### src/rtl/sm83_fetch_if.sv
// rtl/sm83_fetch_if.sv - byte-read memory port between the fetch unit and memory
interface sm83_fetch_if;
  logic        mem_req;
  logic [15:0] mem_addr;
  logic        mem_ack;
  logic [7:0]  mem_rdata;

  modport master (output mem_req, output mem_addr, input mem_ack, input mem_rdata);
  modport slave  (input mem_req, input mem_addr, output mem_ack, output mem_rdata);
endinterface

### src/rtl/sm83_fetch.sv
// rtl/sm83_fetch.sv - SM83 instruction-byte fetch with one-entry output buffer and CB-prefix tracking
module sm83_fetch #(
  parameter logic [15:0] RESET_PC      = 16'h0000,
  parameter logic [7:0]  PREFIX_OPCODE = 8'hCB
) (
  input  logic              clk,
  input  logic              rst_n,
  sm83_fetch_if.master      mem,
  output logic [7:0]        o_instr,
  output logic              o_is_instr16,
  output logic              o_valid,
  input  logic              i_ready,
  output logic [15:0]       o_pc,
  input  logic              i_redirect,
  input  logic [15:0]       i_redirect_pc,
  input  logic              i_halt
);

  typedef enum logic [1:0] {
    IDLE = 2'd0,
    REQ  = 2'd1,
    HOLD = 2'd2
  } state_t;

  state_t      state, state_d;
  logic [15:0] fetch_pc, fetch_pc_d;
  logic        prefix_pending, prefix_pending_d;
  logic [7:0]  instr_d;
  logic        is_instr16_d;
  logic        valid_d;
  logic [15:0] pc_d;

  // Memory request is a pure function of registered state.
  assign mem.mem_req  = (state == REQ);
  assign mem.mem_addr = fetch_pc;

  always_ff @(posedge clk or negedge rst_n) begin
    if (!rst_n) begin
      state          <= IDLE;
      fetch_pc       <= RESET_PC;
      prefix_pending <= 1'b0;
      o_instr        <= 8'h00;
      o_is_instr16   <= 1'b0;
      o_valid        <= 1'b0;
      o_pc           <= RESET_PC;
    end else begin
      state          <= state_d;
      fetch_pc       <= fetch_pc_d;
      prefix_pending <= prefix_pending_d;
      o_instr        <= instr_d;
      o_is_instr16   <= is_instr16_d;
      o_valid        <= valid_d;
      o_pc           <= pc_d;
    end
  end

  always_comb begin
    state_d          = state;
    fetch_pc_d       = fetch_pc;
    prefix_pending_d = prefix_pending;
    instr_d          = o_instr;
    is_instr16_d     = o_is_instr16;
    valid_d          = o_valid;
    pc_d             = o_pc;

    // Redirect wins over everything, including a same-cycle ack whose data is dropped.
    if (i_redirect) begin
      fetch_pc_d       = i_redirect_pc;
      valid_d          = 1'b0;
      prefix_pending_d = 1'b0;
      state_d          = i_halt ? IDLE : REQ;
    end else begin
      case (state)
        IDLE: begin
          if (!i_halt) state_d = REQ;
        end
        REQ: begin
          if (mem.mem_ack) begin
            instr_d      = mem.mem_rdata;
            is_instr16_d = prefix_pending;
            pc_d         = fetch_pc;
            valid_d      = 1'b1;
            fetch_pc_d   = fetch_pc + 16'd1;
            state_d      = HOLD;
          end
        end
        HOLD: begin
          if (i_ready) begin
            valid_d = 1'b0;
            // A CB that is itself the second byte is a CB-page opcode and does not re-arm.
            prefix_pending_d = (o_instr == PREFIX_OPCODE) && !o_is_instr16;
            state_d          = i_halt ? IDLE : REQ;
          end
        end
        default: begin
          state_d = IDLE;
        end
      endcase
    end
  end

endmodule

### src/flat_wrapper.sv
// flat-port wrapper written by rule: the top's interface ports become plain ports
module sm83_fetch_flat 
#(
  parameter logic [15:0] RESET_PC      = 16'h0000,
  parameter logic [7:0]  PREFIX_OPCODE = 8'hCB
)
  (clk, rst_n, o_instr, o_is_instr16, o_valid, i_ready, o_pc, i_redirect, i_redirect_pc, i_halt, mem_mem_req, mem_mem_addr, mem_mem_ack, mem_mem_rdata);
  sm83_fetch_if mem_i ();
  input  logic clk;
  input  logic rst_n;
  output logic [7:0] o_instr;
  output logic o_is_instr16;
  output logic o_valid;
  input  logic i_ready;
  output logic [15:0] o_pc;
  input  logic i_redirect;
  input  logic [15:0] i_redirect_pc;
  input  logic i_halt;
  output wire logic [$bits(mem_i.mem_req)-1:0] mem_mem_req;
  output wire logic [$bits(mem_i.mem_addr)-1:0] mem_mem_addr;
  input wire logic [$bits(mem_i.mem_ack)-1:0] mem_mem_ack;
  input wire logic [$bits(mem_i.mem_rdata)-1:0] mem_mem_rdata;
  assign mem_mem_req = mem_i.mem_req;
  assign mem_mem_addr = mem_i.mem_addr;
  assign mem_i.mem_ack = mem_mem_ack;
  assign mem_i.mem_rdata = mem_mem_rdata;
  sm83_fetch #(.RESET_PC(RESET_PC), .PREFIX_OPCODE(PREFIX_OPCODE)) u_core (.clk(clk), .rst_n(rst_n), .mem(mem_i), .o_instr(o_instr), .o_is_instr16(o_is_instr16), .o_valid(o_valid), .i_ready(i_ready), .o_pc(o_pc), .i_redirect(i_redirect), .i_redirect_pc(i_redirect_pc), .i_halt(i_halt));
endmodule
### config.mk
export PLATFORM = ihp-sg13g2
export DESIGN_NAME = sm83_fetch_flat
export DESIGN_NICKNAME = d
export VERILOG_FILES = /design/src/rtl/sm83_fetch_if.sv /design/src/rtl/sm83_fetch.sv /design/src/flat_wrapper.sv
export SDC_FILE = /design/constraint.sdc
export NUM_CORES = 1
export LEC_CHECK = 0
export ABC_CLOCK_PERIOD_IN_PS = 1500
export BUFFER_PORTS_ARGS = -buffer_cell sg13g2_buf_2
export CAP_MARGIN = 40
export CELL_PAD_IN_SITES_DETAIL_PLACEMENT = 1
export CELL_PAD_IN_SITES_GLOBAL_PLACEMENT = 2
export CORE_MARGIN = 20
export CORE_UTILIZATION = 34
export CTS_CLUSTER_DIAMETER = 30
export DETAILED_ROUTE_END_ITERATION = 10
export MAX_ROUTING_LAYER = Metal4
export PLACE_DENSITY = 0.88
export SLEW_MARGIN = 10
export SYNTH_ARGS = -nofsm -noshare
export SYNTH_HDL_FRONTEND = slang
export SYNTH_SLANG_ARGS = --single-unit
### constraint.sdc
create_clock -name clk -period 1.5 [get_ports clk]
set_input_delay 0.15 -clock clk [delete_from_list [all_inputs] [get_ports clk]]
set_output_delay 0.15 -clock clk [all_outputs]
set_load 0.005 [all_outputs]
* Word level (Yosys, flattened, before mapping)
Index checks and enable logic that the tools add are counted.
W data, S select, Z words.
** Word-level totals
- Flip-flop bits (word level) :: 45
- Input port bits :: 30
- Logic and storage cells :: 44
** Cells by class
- Add/subtract/negate cells :: 1
- Equality and inequality tests :: 6
- Mux-type cells :: 16
- Bitwise gates (word level) :: 1
- Reduce and logical (&&, ||, !) cells :: 13
** Operator list (number)
- $mux W16 :: 3
- $add A16 B1 Y16 const B :: 1
- $reduce_and A3 Y1 :: 3
- $eq A8 B8 Y1 const B :: 1
- $mux W2 :: 4
- $reduce_bool A2 Y1 :: 4
- $mux W1 :: 7
- $ne A3 B3 Y1 const B :: 2
- $pmux W2 S3 :: 1
- $reduce_and A2 Y1 :: 2
- $ne A3 B2 Y1 const B :: 1
- $reduce_bool A3 Y1 :: 1
- $eq A2 B1 Y1 const B :: 1
- $eq A2 B2 Y1 const B :: 1
- $logic_not A2 Y1 :: 1
- $pmux W1 S2 :: 1
- $logic_and A1 B1 Y1 :: 1
- $logic_not A1 Y1 :: 1
- $not A1 Y1 :: 1

* Logic depth before layout (Yosys ltp)
Gate-level depths: netlist of the first run.
- Word-level depth :: 5
- Mapped depth :: 6
- Mapped depth without buffers :: 4

* Worst setup path before layout of the first run
Ideal clock, no wire load.
- Kind :: register to register
- Start :: register u_core.fetch_pc[0], in the netlist u_core.mem.mem_addr[0]
- End :: register u_core.fetch_pc[15], in the netlist u_core.mem.mem_addr[15]
- Arrival time :: 902 ps
- Path slack :: 478 ps
- Stages on the path, launching flop included :: 6
- Path buffers :: 1
- Clock period less this slack :: 1022 ps
- Path through :: dfrbpq_1 nand4_1 or4_1 buf_1 or4_1 nand4_1
** On the way
- Cells in the longest elaborated chain, start to end :: 4
** RTL lines
- start, declared :: RTL line sm83_fetch.sv:26 : logic [15:0] fetch_pc, fetch_pc_d;
- start signal, assigned :: RTL line sm83_fetch.sv:48 : fetch_pc <= fetch_pc_d;
- $add A16 B1 Y16 :: RTL line sm83_fetch.sv:83 : fetch_pc_d = fetch_pc + 16'd1;
- $mux W16 :: RTL line sm83_fetch.sv:78 : if (mem.mem_ack) begin
- $mux W16 :: RTL line sm83_fetch.sv:73 : case (state)
- $mux W16 :: RTL line sm83_fetch.sv:67 : if (i_redirect) begin
Every way passes these cells. The select of a mux whose other input is x is not followed.
A chain may end at the register's enable or synchronous reset.

* Final worst setup path of the first run
- Start :: register u_core.fetch_pc[6], in the netlist u_core.mem.mem_addr[6]
- End :: register u_core.fetch_pc[15], in the netlist u_core.mem.mem_addr[15]
The elaborated chain is that of the path after synthesis.

==> results of run 1 <==
-- routing by layer --
metal / global-route usage, % / share of wire (%)
Metal2: 14.40 / 56
Metal3: 8.527 / 43
Metal4: 0 / 0.41
Metal5: - / 0
-- cell type report --
class	count	area, sq um	area share (%)
Inverter	5	27.22	0.5825
Multi-Input combinational cell	127	1468	31.42
Sequential cell	45	2205	47.18
Timing Repair Buffer	90	825.6	17.67
Clock buffer	9	130.6	2.796
Clock inverter	3	16.33	0.3495
-- kinds of logic (layout without fill, tap and decap cells) --
logic type / count (synthesis) / in the layout / synth area share (%)
AOI/OAI and AO/OA: 25 / 25 / 5.962
and+or+nand+nor: 64 / 64 / 15.57
xor gates and xnor gates: 13 / 13 / 4.922
buffers and inverters: 16 / 107 / 4.212
muxes: 25 / 25 / 11.83
DFF: 45 / 45 / 57.50
-- layout by cell type (no fill, tap or decap) --
cell       n
a21oi_1    5
a22oi_1    1
buf_1     14
buf_2     73
buf_4     10
buf_8      2
dfrbpq_1  45
inv_1      8
mux2_1    25
nand2_1   20
nand2b_1   3
nand3_1    7
nand3b_1   2
nand4_1    5
nor2_1     3
nor2_2     1
nor2b_1    5
nor3_1     4
nor4_1     7
o21ai_1   19
or2_1      1
or2_2      1
or3_1      1
or4_1      4
xnor2_1   10
xor2_1     3
-- path summary, 6_finish.rpt --
| kind | cells past startpoint | from | end | slack, ns |
|---|---|---|---|---|
| worst max-delay path | 4 | u_core.mem.mem_addr[6] | u_core.mem.mem_addr[15] | 0.27 |
| worst min-delay path | 3 | i_redirect_pc[7] | u_core.mem.mem_addr[7] | 0.08 |
| worst max register to register | 4 | u_core.mem.mem_addr[6] | u_core.mem.mem_addr[15] | 0.27 |
| worst min register to register | 2 | u_core.prefix_pending | u_core.prefix_pending | 0.31 |
| max in group asynchronous | 3 | rst_n | u_core.o_pc[13] | 0.86 |
| min in group asynchronous | 1 | rst_n | u_core.o_pc[8] | 0.16 |
-- metrics by stage --
stage / power, mW / cell area (sq um) / std cells
floorplan: 2.317 / 3834 / 188
global placement: 2.632 / 4525 / 267
detailed placement: 2.656 / 4525 / 267
CTS: 3.157 / 4672 / 279
global route: 3.254 / 4672 / 279
finish: 3.113 / 4672 / 279
-- power by group through the flow --
stage	combinational, mW	sequential [mW]	clock [mW]
2_1_floorplan	0.230	2.09	0
3_3_place_gp	0.527	2.10	0
3_5_place_dp	0.541	2.11	0
4_1_cts	0.546	2.10	0.513
5_1_grt	0.582	2.12	0.553
6_report	0.529	2.09	0.492
-- worst max-delay path: stages (launching register included) --
cell and delay (ns):
dfrbpq_1 0.24, nand4_1 0.34, or2_1 0.25, or4_1 0.23
nand4_1 0.05
-- state kept, by name (all words and copies together) (netlist names) --
name                   cells
u_core.o_instr             8
u_core.mem.mem_addr       16
u_core.o_is_instr16        1
u_core.o_valid             1
u_core.state               2
u_core.o_pc               16
u_core.prefix_pending      1
-- cell usage after synthesis --
| library cell | count | area [sq um] |
|---|---|---|
| nand3_1 | 7 | 63.50 |
| or3_1 | 1 | 12.70 |
| nand4_1 | 5 | 54.43 |
| or2_2 | 1 | 10.89 |
| nor4_1 | 7 | 76.20 |
| buf_8 | 2 | 47.17 |
| o21ai_1 | 19 | 172.4 |
| mux2_1 | 25 | 453.6 |
| nand2b_1 | 3 | 27.22 |
| buf_4 | 2 | 29.03 |
| buf_2 | 4 | 36.29 |
| inv_1 | 5 | 27.22 |
| xor2_1 | 3 | 43.55 |
| or2_1 | 1 | 9.072 |
| nand2_1 | 20 | 145.2 |
| buf_1 | 3 | 21.77 |
| a22oi_1 | 1 | 10.85 |
| or4_1 | 4 | 58.06 |
| nor2b_1 | 5 | 45.36 |
| dfrbpq_1 | 45 | 2204 |
| xnor2_1 | 10 | 145.2 |
| nor2_2 | 1 | 10.89 |
| nor2_1 | 3 | 21.77 |
| nand3b_1 | 2 | 25.40 |
| nor3_1 | 4 | 36.29 |
| a21oi_1 | 5 | 45.36 |
==> summary.txt, run 1 <==
Run status
  – Run status: complete, no violations

Worst setup path
  – Crit path DAT: roughly 1.3 ns
  – Worst-path maximum fanout: 7
  – CP Data Required Time: 1.61 ns
  – CP Capture Type: register
  – Startpoint Class: register
  – Critical path class: register to register

Logic synthesis
  – YS warnings: 1
  – Syn Area/Cell: around 20 sq um
  – Netlist cell types: 26
  – Synth Net Count: between 200 and 250
  – Seq cells post-synth: between 40 and 50
  – Post-Syn Instances: 188
  – Register area share after synthesis: between 50 and 60%
  – Syn Std Cell Area: 0.003834 sq mm

STA
  – Setup TNS: 0 ns
  – RSZ-0062 raised after global routing: no
  – FMAX: 812.2 MHz
  – Hold_ws: around 0.084 ns
  – Setup-failing EPs final: 0
  – Final Skew: a little over 0.008 ns
  – Pins over their fanout limit: 0
  – Max-slew headroom: between 80% and 90%
  – Setup ws final: 0.2688 ns
  – Pins Over Slew Limit: 0
  – Period utilisation layout: slightly above 80%
  – Worst Max-Slew Pin Slew: 0.3487 ns
  – Tmin final: 1.231 ns
  – Final-report hold violation count: 0

Layout
  – # diodes: 0
  – Core Util, Final: between 40% and 50%
  – Layout net count: about 300
  – Fill count: between 700 and 800
  – Share of cells above drive strength 1: 31.18%
  – Area growth from synthesis to layout: 21.86%

Clock network
  – Hold Buf Count CTS: 0
  – Root Driver: buf_4
  – H-tree levels: 3
  – Post-cts sizing count: 0
  – Cts bufs inserted: 9
  – CTS tree: done
  – # Post-CTS Setup Buffers: 0
  – Clock Latency Late Sink: ~0.23 ns
  – TritonCTS Sinks: 45
  – Clock tree buffer depth: 2
  – CTS clk-pin slew, worst paths: about 0.050 ns

Placement
  – Number of port buffers: 72
  – Detailed Place HPWL: 6631 microns
  – Setup WS pre-CTS: roughly 0.29 ns
  – Placer Congestion: roughly 0.65

Global route
  – Total grt overflow: 0
  – Total track usage: just under 8%
  – First-pass GRT wire length: between 10000 and 15000 microns
  – Vias in the first global route: 1808
  – Largest net degree at the start of global routing: 9
  – Antenna violations before repair: 0

Routing
  – ANT nets after route: 0
  – Vias: approximately 1700
  – Total Routed Length: roughly 8500 microns
  – Wire length per cell: between 30 and 40 microns
  – TritonRoute pass-1 iters: 4
  – Metal2 WL: between 4000 and 5000 microns
  – Initial drt markers: 88
  – Post-route DRC: 0
  – Via-to-Cell Ratio: roughly 6.0
  – DR WL Metal4: 35 microns
  – Metal3 Wirelength: approximately 3700 microns

Pwr
  – Design internal power: roughly 2.5 mW
  – Clock share of power: between 15 and 20%
  – Max IR drop VDD: 8.163 mV
  – Pwr Density: ~670 mW/mm^2
  – Combinational power share: 17.0%
  – Pleak: 383.4 nW
  – NetSw: 605.0 uW
  – Sequential power share: 67.2%
  – Sw Ratio: about a fifth

Worst hold path
  – Worst Hold Class: input pin to register

Floorplan
  – Tapcells: 0
  – Chip height: about 150 microns
  – Die outline area: 0.02137 sq mm
  – Cell row count: 27
  – Total core area: about 0.011 sq mm
  – Initial core utilization: 35.57%
  – Top Ports: 73
  – Die width: around 150 microns

Job
  – Max-cap viol count: 0
(Power assumes the default switching activity.)
==> inputs of run 2 (changes only) <==
--- a/config.mk
+++ b/config.mk
@@ -5,17 +5,18 @@
 export SDC_FILE = /design/constraint.sdc
 export NUM_CORES = 1
 export LEC_CHECK = 0
-export ABC_CLOCK_PERIOD_IN_PS = 1500
+export ABC_AREA = 1
+export ABC_CLOCK_PERIOD_IN_PS = 1200
 export BUFFER_PORTS_ARGS = -buffer_cell sg13g2_buf_2
 export CAP_MARGIN = 40
 export CELL_PAD_IN_SITES_DETAIL_PLACEMENT = 1
 export CELL_PAD_IN_SITES_GLOBAL_PLACEMENT = 2
 export CORE_MARGIN = 20
-export CORE_UTILIZATION = 34
+export CORE_UTILIZATION = 33
 export CTS_CLUSTER_DIAMETER = 30
 export DETAILED_ROUTE_END_ITERATION = 10
 export MAX_ROUTING_LAYER = Metal4
-export PLACE_DENSITY = 0.88
+export PLACE_DENSITY = 0.9
 export SLEW_MARGIN = 10
 export SYNTH_ARGS = -nofsm -noshare
 export SYNTH_HDL_FRONTEND = slang
==> constraint.sdc (replaced) <==
create_clock -name clk -period 1.2 [get_ports clk]
set_input_delay 0.12 -clock clk [delete_from_list [all_inputs] [get_ports clk]]
set_output_delay 0.12 -clock clk [all_outputs]
set_load 0.005 [all_outputs]
==> summary.txt, run 2 <==
Routing
  – Post-route DRC: 0 (unchanged)
  – Via-to-Cell Ratio: 5.499 (was 5.961)
  – Initial drt markers: 92 (was 88)
  – TritonRoute pass-1 iters: 4 (unchanged)
  – Vias: 1886 (was 1663)
  – ANT nets after route: 0 (unchanged)
  – Total Routed Length: 9176 microns (was 8478 microns)
  – Wire length per cell: 26.75 microns (was 30.39 microns)

STA
  – Final Skew: 0.004359 ns (was 0.008131 ns)
  – Period utilisation layout: 106.2% (was 82.08%)
  – Setup-failing EPs final: 5 (was 0)
  – RSZ-0062 raised after global routing: yes (was no)
  – Final-report hold violation count: 0 (unchanged)
  – FMAX: 785.0 MHz (was 812.2 MHz)
  – Setup ws final: -0.07384 ns (was 0.2688 ns)
  – Tmin final: 1.274 ns (was 1.231 ns)
  – Max-slew headroom: 90.55% (was 86.09%)
  – Worst Max-Slew Pin Slew: 0.2369 ns (was 0.3487 ns)
  – Pins Over Slew Limit: 0 (unchanged)
  – Setup TNS: -0.2547 ns (was 0 ns)
  – Pins over their fanout limit: 0 (unchanged)

Pwr
  – Max IR drop VDD: 5.856 mV (was 8.163 mV)
  – Sequential power share: 64.0% (was 67.2%)
  – NetSw: 920.4 uW (was 605.0 uW)
  – Design internal power: 3.344 mW (was 2.507 mW)
  – Sw Ratio: 21.58% (was 19.44%)
  – Pwr Density: 869.6 mW/mm^2 (was 666.3 mW/mm^2)
  – Clock share of power: 15.7% (was 15.8%)
  – Pleak: 365.7 nW (was 383.4 nW)
  – Combinational power share: 20.2% (was 17.0%)
  – Design Power: 4.265 mW (was 3.113 mW)

Clock network
  – TritonCTS Sinks: 45 (unchanged)
  – CTS tree: done (unchanged)
  – Clock Latency Late Sink: 0.23 ns (about the same)
  – Clock tree buffer depth: 2 (unchanged)
  – Cts bufs inserted: 9 (unchanged)
  – CTS clk-pin slew, worst paths: 0.05 ns (about the same)
  – H-tree levels: 3 (unchanged)
  – Root Driver: buf_4 (unchanged)

Logic synthesis
  – Most frequent cells after synthesis: dfrbpq_1, nand2_1, nor2_1 (was dfrbpq_1, mux2_1, nand2_1)
  – Top-count cell post-synth: dfrbpq_1 (unchanged)
  – Yosys top cell area share: 58.47% (was 57.50%)
  – Top cells by area, synth: dfrbpq_1, nand2_1, nor2_1 (was dfrbpq_1, mux2_1, o21ai_1)
  – Register area share after synthesis: 58.47% (was 57.50%)
  – Synth Net Count: 253 (was 218)
  – YS warnings: 1 (unchanged)
  – Main synth FF type: dfrbpq_1 (unchanged)
  – Synth area leader: dfrbpq_1 (unchanged)
  – Post-Syn Instances: 223 (was 188)
  – Netlist cell types: 19 (was 26)
  – Syn Area/Cell: 16.91 sq um (was 20.39 sq um)
  – Seq cells post-synth: 45 (unchanged)
  – Syn Std Cell Area: 0.003770 sq mm (was 0.003834 sq mm)

Placement
  – Placed cells: 322 (was 267)
  – Detailed Place HPWL: 7316 microns (was 6631 microns)
  – Number of port buffers: 72 (unchanged)
  – Placer Congestion: 0.6264 (was 0.6494)

Worst setup path
  – Worst r2r dst: u_core.mem.mem_addr[15] (unchanged)
  – CP Capture Type: register (unchanged)
  – Cells on worst reg2reg path: 11 (was 4)
  – Crit path DAT: 1.39 ns (was 1.34 ns)
  – Worst setup path start: u_core.mem.mem_addr[0] (was u_core.mem.mem_addr[6])
  – Startpoint Class: register (unchanged)
  – Worst Setup EP: u_core.mem.mem_addr[15] (unchanged)
  – Critical path class: register to register (unchanged)
  – Reg2reg setup slack: -0.07 ns (was 0.27 ns)
  – R2R Path Start: u_core.mem.mem_addr[0] (was u_core.mem.mem_addr[6])
  – CP Data Required Time: 1.32 ns (was 1.61 ns)
  – Worst-path maximum fanout: 3 (was 7)

Floorplan
  – Total core area: 0.01088 sq mm (was 0.01078 sq mm)
  – Tapcells: 0 (unchanged)
  – Chip height: 146.9 microns (was 146.2 microns)
  – Cell row count: 27 (unchanged)
  – Die width: 146.9 microns (was 146.2 microns)
  – Top Ports: 73 (unchanged)
  – Die outline area: 0.02158 sq mm (was 0.02137 sq mm)
  – Initial core utilization: 34.67% (was 35.57%)

Worst hold path
  – Worst Hold Class: input pin to register (unchanged)

Layout
  – Final Non-Filler Cells: 343 (was 279)
  – Area growth from synthesis to layout: 30.08% (was 21.86%)
  – Share of cells above drive strength 1: 30.32% (was 31.18%)
  – # diodes: 0 (unchanged)
  – Commonest non-fill, non-tap cell in the layout: buf_2 (unchanged)
  – Fill count: 778 (was 734)
  – Most frequent cells in the layout: buf_2, dfrbpq_1, nand2_1 (was buf_2, dfrbpq_1, mux2_1)
  – Layout net count: 368 (was 308)

Global route
  – Antenna violations before repair: 0 (unchanged)
  – Total grt overflow: 0 (unchanged)
  – Largest net degree at the start of global routing: 9 (unchanged)
  – Vias in the first global route: 2150 (was 1808)
  – First-pass GRT wire length: 14230 microns (was 12860 microns)
  – Total track usage: 8.230% (was 7.726%)

Run status
  – Violated checks: setup timing
  – Run status: finished with violations (was complete, no violations)

Job
  – Max-cap viol count: 0 (unchanged)
==> run 2: repair_timing <==
item                       4_1_cts  5_1_grt
gates resized for setup          3        4
hold buffers                     0        0
setup buffers                    6        1
setup endpoints to repair        4       35
pin swaps                        2        1
==> run 2: cell families (layout without fill, tap and decap cells) <==
family	Yosys count	count (layout)	share of synthesized area [%]
DFF	45	45	58.47
xor gates and xnor gates	3	3	1.155
muxes	9	9	4.331
buffers and inverters	32	152	5.053
AOI/OAI and AO/OA	39	39	9.905
and+or+nand+nor	95	95	21.08
==> run 2: layout make-up <==
type | count | area [sq um] | share of cell area (%)
clock buffers | 13 | 159.7 | 3.256
flip-flops and latches | 45 | 2210 | 45.06
repair buffers | 113 | 1011 | 20.61
inverters | 23 | 128.8 | 2.627
clock inverters | 3 | 16.33 | 0.3330
multi-input cells | 146 | 1379 | 28.12
==> run 2: how the worst min path moves through the flow <==
stage	startpoint	end	slack, ns	cells after the start
global placement	u_core.o_valid	u_core.o_valid	0.27	2
finish	mem_mem_rdata[0]	u_core.o_instr[0]	0.05	3
detailed placement	u_core.o_valid	u_core.o_valid	0.28	2
CTS	mem_mem_rdata[0]	u_core.o_instr[0]	0.04	3
floorplan	rst_n	u_core.mem.mem_addr[10]	0.22	0
global route	mem_mem_rdata[0]	u_core.o_instr[0]	0.03	3
==> run 2: power by group through the flow <==
stage	Combinational, mW	Sequential [mW]	Clock [mW]
finish	0.863	2.73	0.671
global route	0.980	2.77	0.756
CTS	0.891	2.74	0.694
detailed placement	0.884	2.76	0
global placement	0.859	2.75	0
floorplan	0.328	2.75	0
==> run 2: per-layer routing <==
layer	part of all wire [%]	vias to the layer above	routed length [microns]	GRT usage (%)
Metal1	-	1014	-	-
Metal2	57	856	5188	15.23
Metal5	0	-	0	-
Metal4	0.65	0	60	0
Metal3	43	16	3928	9.157
==> run 2: per-stage QoR <==
step           setup slack (ns)  cell area (sq um)  hold slack [ns]  utilization [%]
2_1_floorplan           -0.2014               3778           0.2170                -
3_3_place_gp           -0.07600               4678           0.2732            43.01
3_5_place_dp            -0.1329               4678           0.2816            43.01
4_1_cts                -0.09258               4904          0.04492            45.10
5_1_grt                 -0.2381               4904          0.03362            45.10
6_report               -0.07384               4904          0.05327            45.10
==> run 2: critical path, cell delays in order (launching register included) <==
cell	delay, ns
dfrbpq_2	0.20
nand2_2	0.06
nor3_2	0.09
nand4_1	0.16
nor3_2	0.11
nand4_1	0.16
nor3_2	0.14
nand2_2	0.08
nand2_2	0.03
nand3_1	0.07
nand2_1	0.04
nand2_1	0.04
==> inputs of run 3 (changes only) <==
--- a/config.mk
+++ b/config.mk
@@ -16,7 +16,7 @@
 export CTS_CLUSTER_DIAMETER = 30
 export DETAILED_ROUTE_END_ITERATION = 10
 export MAX_ROUTING_LAYER = Metal4
-export PLACE_DENSITY = 0.9
+export PLACE_DENSITY = 0.87
 export SLEW_MARGIN = 10
 export SYNTH_ARGS = -nofsm -noshare
 export SYNTH_HDL_FRONTEND = slang
==> summary.txt, run 3 (synthesis gave the netlist of run 2 again) <==
STA
  – Setup ws final: -0.1460 ns (was -0.07384 ns)
  – Max-slew headroom: 90.67% (was 90.55%)
  – Hold_ws: 0.04912 ns (was 0.05327 ns)
  – FMAX: 743.0 MHz (was 785.0 MHz)
  – Setup-failing EPs final: 5 (unchanged)
  – Tmin final: 1.346 ns (was 1.274 ns)
  – Final Skew: 0.006968 ns (was 0.004359 ns)
  – Pins over their fanout limit: 0 (unchanged)
  – RSZ-0062 raised after global routing: yes (unchanged)
  – Setup TNS: -0.5788 ns (was -0.2547 ns)
  – Period utilisation layout: 112.2% (was 106.2%)
  – Worst Max-Slew Pin Slew: 0.2338 ns (was 0.2369 ns)
  – Final-report hold violation count: 0 (unchanged)
  – Pins Over Slew Limit: 0 (unchanged)

Pwr
  – Max IR drop VDD: 5.669 mV (was 5.856 mV)
  – Pleak: 364.2 nW (was 365.7 nW)
  – Combinational power share: 20.2% (about the same)
  – Sequential power share: 63.8% (was 64.0%)
  – NetSw: 939.0 uW (was 920.4 uW)
  – Design Power: 4.283 mW (was 4.265 mW)
  – Pwr Density: 863.4 mW/mm^2 (was 869.6 mW/mm^2)
  – Sw Ratio: 21.92% (was 21.58%)
  – Design internal power: 3.344 mW (about the same)
  – Clock share of power: 16.0% (was 15.7%)

Global route
  – Antenna violations before repair: 0 (unchanged)
  – Total grt overflow: 0 (unchanged)
  – Largest net degree at the start of global routing: 9 (unchanged)
  – Total track usage: 8.799% (was 8.230%)
  – Vias in the first global route: 2146 (was 2150)
  – First-pass GRT wire length: 14930 microns (was 14230 microns)

Clock network
  – Clock tree buffer depth: 2 (unchanged)
  – H-tree levels: 3 (unchanged)
  – CTS tree: done (unchanged)
  – Root Driver: buf_4 (unchanged)
  – Clock Latency Late Sink: 0.24 ns (was 0.23 ns)
  – CTS clk-pin slew, worst paths: 0.05 ns (about the same)
  – Hold Buf Count CTS: 0 (unchanged)
  – TritonCTS Sinks: 45 (unchanged)
  – Cts bufs inserted: 9 (unchanged)

Floorplan
  – Die width: 146.9 microns (unchanged)
  – Top Ports: 73 (unchanged)
  – Initial core utilization: 34.67% (unchanged)
  – Chip height: 146.9 microns (unchanged)
  – Total core area: 0.01088 sq mm (unchanged)
  – Die outline area: 0.02158 sq mm (unchanged)
  – Cell row count: 27 (unchanged)
  – Tapcells: 0 (unchanged)

Worst setup path
  – CP max stage cell: dfrbpq_2 (unchanged)
  – Crit path max-delay family: simple AND/OR/NAND/NOR gates (unchanged)
  – Crit path DAT: 1.47 ns (was 1.39 ns)
  – CP Data Required Time: 1.33 ns (was 1.32 ns)
  – Startpoint Class: register (unchanged)
  – CP peak stage delay: 0.20 ns (about the same)
  – Worst-path maximum fanout: 3 (unchanged)
  – CP Cell Sequence: nand2_2, nor3_2, nand4_1, buf_4, nor3_2, nand4_1, buf_4, nor3_2, nand2_2, nand2_2, nand3_1, nand2_1, nand2_1 (was nand2_2, nor3_2, nand4_1, nor3_2, nand4_1, nor3_2, nand2_2, nand2_2, nand3_1, nand2_1, nand2_1)
  – Critical path class: register to register (unchanged)
  – CP Capture Type: register (unchanged)
  – Worst Path Buf+Inv: 2 (was 0)

Routing
  – Initial drt markers: 91 (was 92)
  – Via-to-Cell Ratio: 5.409 (was 5.499)
  – ANT nets after route: 0 (unchanged)
  – Post-route DRC: 0 (unchanged)
  – Total Routed Length: 9473 microns (was 9176 microns)
  – TritonRoute pass-1 iters: 4 (unchanged)
  – Vias: 1866 (was 1886)
  – Wire length per cell: 27.46 microns (was 26.75 microns)

Worst hold path
  – Worst Hold Class: input pin to register (unchanged)

Layout
  – Layout net count: 370 (was 368)
  – Final Non-Filler Cells: 345 (was 343)
  – Area growth from synthesis to layout: 31.57% (was 30.08%)
  – Most frequent cells in the layout: buf_2, dfrbpq_1, nand2_1 (unchanged)
  – Share of cells above drive strength 1: 32.75% (was 30.32%)
  – Final Instance Area: 0.004961 sq mm (was 0.004904 sq mm)
  – Core Util, Final: 45.61% (was 45.10%)
  – Commonest non-fill, non-tap cell in the layout: buf_2 (unchanged)
  – # diodes: 0 (unchanged)

Placement
  – Placed cells: 323 (was 322)
  – Number of port buffers: 72 (unchanged)
  – Setup WS pre-CTS: -0.1594 ns (was -0.1329 ns)
  – Placed inst area: 0.004687 sq mm (was 0.004678 sq mm)
  – Placer Congestion: 0.6288 (was 0.6264)
  – Detailed Place HPWL: 7498 microns (was 7316 microns)

Run status
  – Run status: finished with violations (unchanged)
  – Violated checks: setup timing (unchanged)

Job
  – Max-cap viol count: 0 (unchanged)
run 3: cell types whose count changed in the layout (fill, tap and decap cells not counted), sizes merged:
cell / previous run / this run
buf: 126 / 128
run 3: what timing repair did:
item | CTS | global route
resized for setup | 6 | 9
pin swaps | 1 | 1
setup endpoints to repair | 4 | 36
setup buffers | 10 | 2
run 3: final cells by class:
type / instances / area, sq um
inverters: 23 / 134.3
fillers: 769 / 5915
clock inverters: 3 / 16.33
clock buffers: 13 / 159.7
flip-flops and latches: 45 / 2210
multi-input cells: 146 / 1390
repair buffers: 115 / 1051
run 3: per-layer routing:
layer	GRT usage, %	routed length (microns)
Metal5	-	0
Metal4	0	28
Metal3	8.995	3872
Metal2	17.34	5571
run 3: worst paths after layout:
| kind | slack, ns | endpoint | startpoint | depth (start not counted) |
|---|---|---|---|---|
| setup / recovery | -0.15 | u_core.mem.mem_addr[15] | u_core.mem.mem_addr[0] | 13 |
| hold / removal | 0.05 | u_core.o_instr[0] | mem_mem_rdata[0] | 3 |
| setup reg to reg | -0.15 | u_core.mem.mem_addr[15] | u_core.mem.mem_addr[0] | 13 |
| hold reg to reg | 0.31 | u_core.o_pc[7] | u_core.o_pc[7] | 2 |
| max in group asynchronous | 0.73 | u_core.o_pc[8] | rst_n | 3 |
| min in group asynchronous | 0.10 | u_core.o_instr[2] | rst_n | 1 |
run 3: worst min-delay path, cell delays in order:
cell and delay [ns]:
buf_2 0.06, nand2_1 0.04, o21ai_1 0.04
run 3: power groups by stage:
stage | clock network, mW | registers [mW] | logic (mW)
2_1_floorplan | 0 | 2.75 | 0.328
3_3_place_gp | 0 | 2.75 | 0.851
3_5_place_dp | 0 | 2.76 | 0.875
4_1_cts | 0.700 | 2.74 | 0.890
5_1_grt | 0.766 | 2.77 | 0.979
6_report | 0.685 | 2.73 | 0.864
